===== src/rtl/pipelined_bit_reducer_pkg.sv =====
// Shared definitions for the pipelined bit reducer: operator encodings and
// the per-slice reduction helpers used by every pipeline stage.
package pipelined_bit_reducer_pkg;

   localparam logic [1:0] MODE_AND  = 2'b00;
   localparam logic [1:0] MODE_OR   = 2'b01;
   localparam logic [1:0] MODE_XOR  = 2'b10;
   localparam logic [1:0] MODE_NAND = 2'b11;

   // Widest slice a single stage may reduce; callers fill unused bits with
   // the operator identity so they do not disturb the result.
   localparam int SLICE_MAX = 64;

   // Neutral element of the core operator (AND family -> 1, OR/XOR -> 0).
   function automatic logic identity_of(input logic [1:0] mode);
      return (mode == MODE_AND) || (mode == MODE_NAND);
   endfunction

   // Fold one identity-padded slice into the running accumulator.
   // NAND uses the AND core; its inversion is applied once at the output.
   function automatic logic slice_reduce(input logic                 acc,
                                         input logic [SLICE_MAX-1:0] slice,
                                         input logic [1:0]           mode);
      logic r;
      case (mode)
         MODE_OR:  r = acc | (|slice);
         MODE_XOR: r = acc ^ (^slice);
         default:  r = acc & (&slice);
      endcase
      return r;
   endfunction

   function automatic int stages_of(input int n, input int k);
      return (n + k - 1) / k;
   endfunction

endpackage


===== src/rtl/pipelined_bit_reducer_reduce_stage.sv =====
// One register stage of the reducer: folds slice IDX of the (padded) word
// into the accumulator and holds everything while downstream stalls.
module reduce_stage
   import pipelined_bit_reducer_pkg::*;
#(
   parameter int NP    = 16,
   parameter int K     = 4,
   parameter int TAG_W = 4,
   parameter int IDX   = 0
) (
   input  logic             clk,
   input  logic             rst_n,
   input  logic             up_valid,
   output logic             up_ready,
   input  logic [1:0]       up_mode,
   input  logic [TAG_W-1:0] up_tag,
   input  logic             up_acc,
   input  logic [NP-1:0]    up_data,
   input  logic             dn_ready,
   output logic             valid,
   output logic [1:0]       mode,
   output logic [TAG_W-1:0] tag,
   output logic             acc,
   output logic [NP-1:0]    data
);

   logic [SLICE_MAX-1:0] slice_w;
   logic                 next_acc;

   // An empty stage always accepts, so bubbles collapse toward the output.
   assign up_ready = !valid || dn_ready;

   // Widen this stage's slice with identity bits and fold it into acc.
   always_comb begin
      slice_w          = {SLICE_MAX{identity_of(up_mode)}};
      slice_w[K-1:0]   = up_data[IDX*K +: K];
      next_acc         = slice_reduce(up_acc, slice_w, up_mode);
   end

   // Stage register: load on advance, otherwise hold contents stable.
   always_ff @(posedge clk or negedge rst_n) begin
      if (!rst_n) begin
         valid <= 1'b0;
         mode  <= 2'b00;
         tag   <= '0;
         acc   <= 1'b0;
         data  <= '0;
      end else if (up_ready) begin
         valid <= up_valid;
         if (up_valid) begin
            mode <= up_mode;
            tag  <= up_tag;
            acc  <= next_acc;
            data <= up_data;
         end
      end
   end

endmodule


===== src/rtl/pipelined_bit_reducer.sv =====
// Pipelined N-bit to 1-bit reducer (AND/OR/XOR/NAND) with valid/ready
// handshake and sideband tag. This level only chains the stages, pads the
// top slice and applies the final NAND inversion.
module pipelined_bit_reducer
   import pipelined_bit_reducer_pkg::*;
#(
   parameter int N     = 16,
   parameter int K     = 4,
   parameter int TAG_W = 4
) (
   input  logic             clk,
   input  logic             rst_n,
   input  logic             in_valid,
   output logic             in_ready,
   input  logic [N-1:0]     in_data,
   input  logic [1:0]       in_mode,
   input  logic [TAG_W-1:0] in_tag,
   output logic             out_valid,
   input  logic             out_ready,
   output logic             out_bit,
   output logic [TAG_W-1:0] out_tag,
   output logic             busy
);

   localparam int STAGES = stages_of(N, K);
   localparam int NP     = STAGES * K;

   logic [STAGES:0]  v_c;
   logic [STAGES:0]  r_c;
   logic [STAGES:0]  a_c;
   logic [1:0]       m_c [STAGES+1];
   logic [TAG_W-1:0] t_c [STAGES+1];
   logic [NP-1:0]    d_c [STAGES+1];
   logic             unused_data;

   assign v_c[0] = in_valid;
   assign m_c[0] = in_mode;
   assign t_c[0] = in_tag;
   assign a_c[0] = identity_of(in_mode);

   // Fill the top slice with the identity so padding never changes the result.
   if (NP > N) begin : g_pad
      assign d_c[0] = {{(NP-N){a_c[0]}}, in_data};
   end else begin : g_nopad
      assign d_c[0] = in_data;
   end

   for (genvar s = 0; s < STAGES; s++) begin : g_stage
      reduce_stage #(
         .NP    (NP),
         .K     (K),
         .TAG_W (TAG_W),
         .IDX   (s)
      ) u_stage (
         .clk      (clk),
         .rst_n    (rst_n),
         .up_valid (v_c[s]),
         .up_ready (r_c[s]),
         .up_mode  (m_c[s]),
         .up_tag   (t_c[s]),
         .up_acc   (a_c[s]),
         .up_data  (d_c[s]),
         .dn_ready (r_c[s+1]),
         .valid    (v_c[s+1]),
         .mode     (m_c[s+1]),
         .tag      (t_c[s+1]),
         .acc      (a_c[s+1]),
         .data     (d_c[s+1])
      );
   end

   assign r_c[STAGES] = out_ready;
   assign in_ready    = r_c[0];
   assign out_valid   = v_c[STAGES];
   assign out_tag     = t_c[STAGES];
   assign busy        = |v_c[STAGES:1];
   assign out_bit     = (m_c[STAGES] == MODE_NAND) ? ~a_c[STAGES] : a_c[STAGES];

   // The last stage's word copy has no consumer.
   assign unused_data = ^d_c[STAGES];

endmodule


===== config.mk =====
export PLATFORM = ihp-sg13g2
export DESIGN_NAME = pipelined_bit_reducer
export DESIGN_NICKNAME = d
export VERILOG_FILES = /design/src/rtl/pipelined_bit_reducer_pkg.sv /design/src/rtl/pipelined_bit_reducer_reduce_stage.sv /design/src/rtl/pipelined_bit_reducer.sv
export SDC_FILE = /design/constraint.sdc
export NUM_CORES = 1
export LEC_CHECK = 0
export ABC_CLOCK_PERIOD_IN_PS = 1800
export BUFFER_PORTS_ARGS = -buffer_cell sg13g2_buf_2
export CAP_MARGIN = 20
export CORE_MARGIN = 30
export CORE_UTILIZATION = 58
export DETAILED_ROUTE_END_ITERATION = 6
export PLACE_DENSITY = 0.88
export RECOVER_POWER = 100
export REMOVE_ABC_BUFFERS = 1
export SLEW_MARGIN = 20
export SYNTH_ARGS = -nofsm -noshare
export SYNTH_HDL_FRONTEND = slang
export SYNTH_SLANG_ARGS = --single-unit

===== constraint.sdc =====
create_clock -name clk -period 1.8 [get_ports clk]
set_clock_uncertainty 0.15 [all_clocks]
set_input_delay 0.18 -clock clk [delete_from_list [all_inputs] [get_ports clk]]
set_output_delay 0.18 -clock clk [all_outputs]
set_load 0.05 [all_outputs]

==> results.cfg <==
[power_and_ir_drop]
power.leakage_nw = 185
ir_drop_v = 0.00571
combinationalPowerShare_pct = 20.8
swShare_pct = 21.7
power.switching_w = 0.000739
p_int_w = 0.00267
power_density_nw_per_um2 = 647
p_seq_share_pct = 66.8
finalPower_w = 0.00341
pwr-share-clk_pct = 12.4

[timing]
rsz0062_at_grt = false
period_minus_slack_ns = 1.63
tns_ns = 0
fmax_ghz = 0.613
drv_slew = 0
setup_violations = 0
drv_fanout = 0
max-slew-margin-rel_pct = 85.0
worst_pin_slew_ns = 0.377
hold_violations = 0
fin_crit_sh_pct = 90.6
holdWs_ns = 0.0676

[cts]
cts_tree = done
cts_buffers = 9
cts_setup_buffers = 0
hold_buffers = 19
clkTransAtPathRegs_ns = 0.05
cts_root_buffer = buf_4
cts_num_sinks = 56
cts_resized = 0
cts-htree-levels = 3
cts_max_path_buffers = 2
clock_latency_ns = 0.23

[die]
die_area_um2 = 21800
rows = 23
die_x_um = 148
core_area_um2 = 7600
tapCellCount = 0
start_util_pct = 58.8
ios = 34
die_h_um = 148

[final_layout]
areaGrowthSynthToFinish_pct = 18.1
final_nets = 293
layout.cells.non_filler = 265
layout-drive-gt1-share_pct = 13.2
antenna_cells = 0

[worst_setup_path]
worstReg2RegEnd = g_stage[0].u_stage.data[6]
crit_buf_inv = 3
crit_chain = dlygate4sd3_1, buf_2, nand3b_1, or3_2, nand2_2, buf_1, mux2_1
path_delay_family = buffers and inverters
cp_num_cells = 7
r2r_cells = 5
reg2reg_slack_ns = 0.34
cp_slowest_stage_delay_ns = 0.36
start_kind = primary input
crit_fanout = 8
cpMaxStageDelayCell = dlygate4sd3_1
arrival_ns = 1.60
path_class = in -> reg
crit_path_end_kind = flop
cp.required_ns = 1.77
r2r-start = g_stage[3].u_stage.valid

[route]
drc = 0
vias_per_cell = 5.73
wl_per_cell_um = 25.2
ant_nets = 0
first_pass_iters = 4
first_iter_violations = 51
drt-total-wl_um = 6670
vias = 1519

[placed_design]
dp_cells = 235
dp.final_hpwl_um = 5010
place_congestion = 0.507
io_buffer_count = 33

[grt]
grt_pass1_vias = 1617
overflow = 0
track_usage_pct = 4.45
grt_pass1_wl_um = 10700
grt_max_degree = 9
antenna_found_initial = 0

[logic_synthesis]
synth_most_common_cell = dfrbpq_1
yosysTopAreaCell = dfrbpq_1
ys_seq_elements = 56
synth_common_cells = dfrbpq_1, mux2_1, xnor2_1
synthCells = 188
synth_top_area_share_pct = 61.5
synth_ff_type = dfrbpq_1
ys_seq_area_share_pct = 61.5
avgSynthCellArea_um2 = 23.7
synth_cell_types = 26
yosysWarnings = 1
ys_top_cells_by_area = dfrbpq_1, mux2_1, xnor2_1, o21ai_1, nand2_1
synth_area_um2 = 4460

[run]
drv_cap = 0

[min_path]
worstHoldEndpoint = g_stage[0].u_stage.acc
worstHoldStart = in_data[0]
min_path_cells = 3
worst_hold_path_type = in -> reg

[status]
status = finished clean
[sequential cells by signal, summed over array words and instances (netlist names)]
register and count:
g_stage.u_stage.valid 4, g_stage.u_stage.data 24, g_stage.u_stage.mode 8, g_stage.u_stage.acc 4
g_stage.u_stage.tag 16
[logic make-up after synthesis]
logic type	after synthesis	share of synthesized area [%]
xor gates and xnor gates	16	5.20
DFF	56	61.5
buffers and inverters	13	2.89
AOI/OAI and AO/OA	17	3.78
and+or+nand+nor	42	8.78
muxes	44	17.9
[worst max-delay path by stage]
stage / slack (ns) / start / endpoint
finish: 0.17 / out_ready / g_stage[0].u_stage.data[6]
global route: 0.08 / out_ready / g_stage[0].u_stage.data[6]
CTS: 0.23 / out_ready / g_stage[0].u_stage.mode[1]
detailed placement: 0.37 / out_ready / g_stage[0].u_stage.data[9]
global placement: 0.38 / out_ready / g_stage[0].u_stage.data[9]
floorplan: 0.27 / g_stage[3].u_stage.valid / g_stage[1].u_stage.acc
[routing by layer]
| layer | vias up | track usage, % | part of all wire (%) | routed length (um) |
|---|---|---|---|---|
| Metal3 | 14 | 6.36 | 38 | 2560 |
| Metal2 | 642 | 12.1 | 59 | 3960 |
| Metal5 | - | 0 | 0 | 0 |
| Metal1 | 863 | - | - | - |
| Metal4 | 0 | 0 | 2.1 | 139 |
[worst reg2reg max path, stage delays in order (launching register included)]
cell	delay [ns]
dfrbpq_1	0.21
nand3b_1	0.20
or3_2	0.25
nand2_2	0.09
buf_1	0.23
mux2_1	0.22
[layout by cell type, fill, tap and decap left out]
master         instances
a21oi_1                4
a221oi_1               2
a22oi_1                2
and3_1                 1
buf_1                 28
buf_2                 24
buf_4                  9
dfrbpq_1              56
dlygate4sd3_1         21
inv_1                  8
mux2_1                44
nand2_1                9
nand2_2                1
nand2b_1               5
nand3_1                3
nand3b_1               1
nand4_1                3
nor2_1                 7
nor2b_1                2
nor3_1                 3
nor4_1                 3
o21ai_1                9
or3_1                  1
or3_2                  1
or4_1                  2
xnor2_1               15
xor2_1                 1
[per-stage QoR]
step	worst slack, ns	area [um^2]	utilization (%)
floorplan	0.266	4380	-
global placement	0.383	4840	63.7
detailed placement	0.374	4840	63.7
CTS	0.231	5280	69.5
global route	0.0823	5270	69.4
finish	0.168	5270	69.4
[cell type report]
type,instances,area (um^2)
Multi-Input combinational cell,119,1590
Sequential cell,56,2740
Timing Repair Buffer,73,764
Fill cell,326,2320
Clock buffer,9,131
Inverter,8,43.5
[power groups by stage]
stage / clock (W) / sequential (W) / combinational, W
6_report: 0.000423 / 0.00228 / 0.000709
5_1_grt: 0.000473 / 0.00231 / 0.000776
4_1_cts: 0.000436 / 0.00229 / 0.000733
3_5_place_dp: 0 / 0.00231 / 0.000701
3_3_place_gp: 0 / 0.00229 / 0.000677
2_1_floorplan: 0 / 0.00233 / 0.000463
Power figures use the tool's default switching activity.
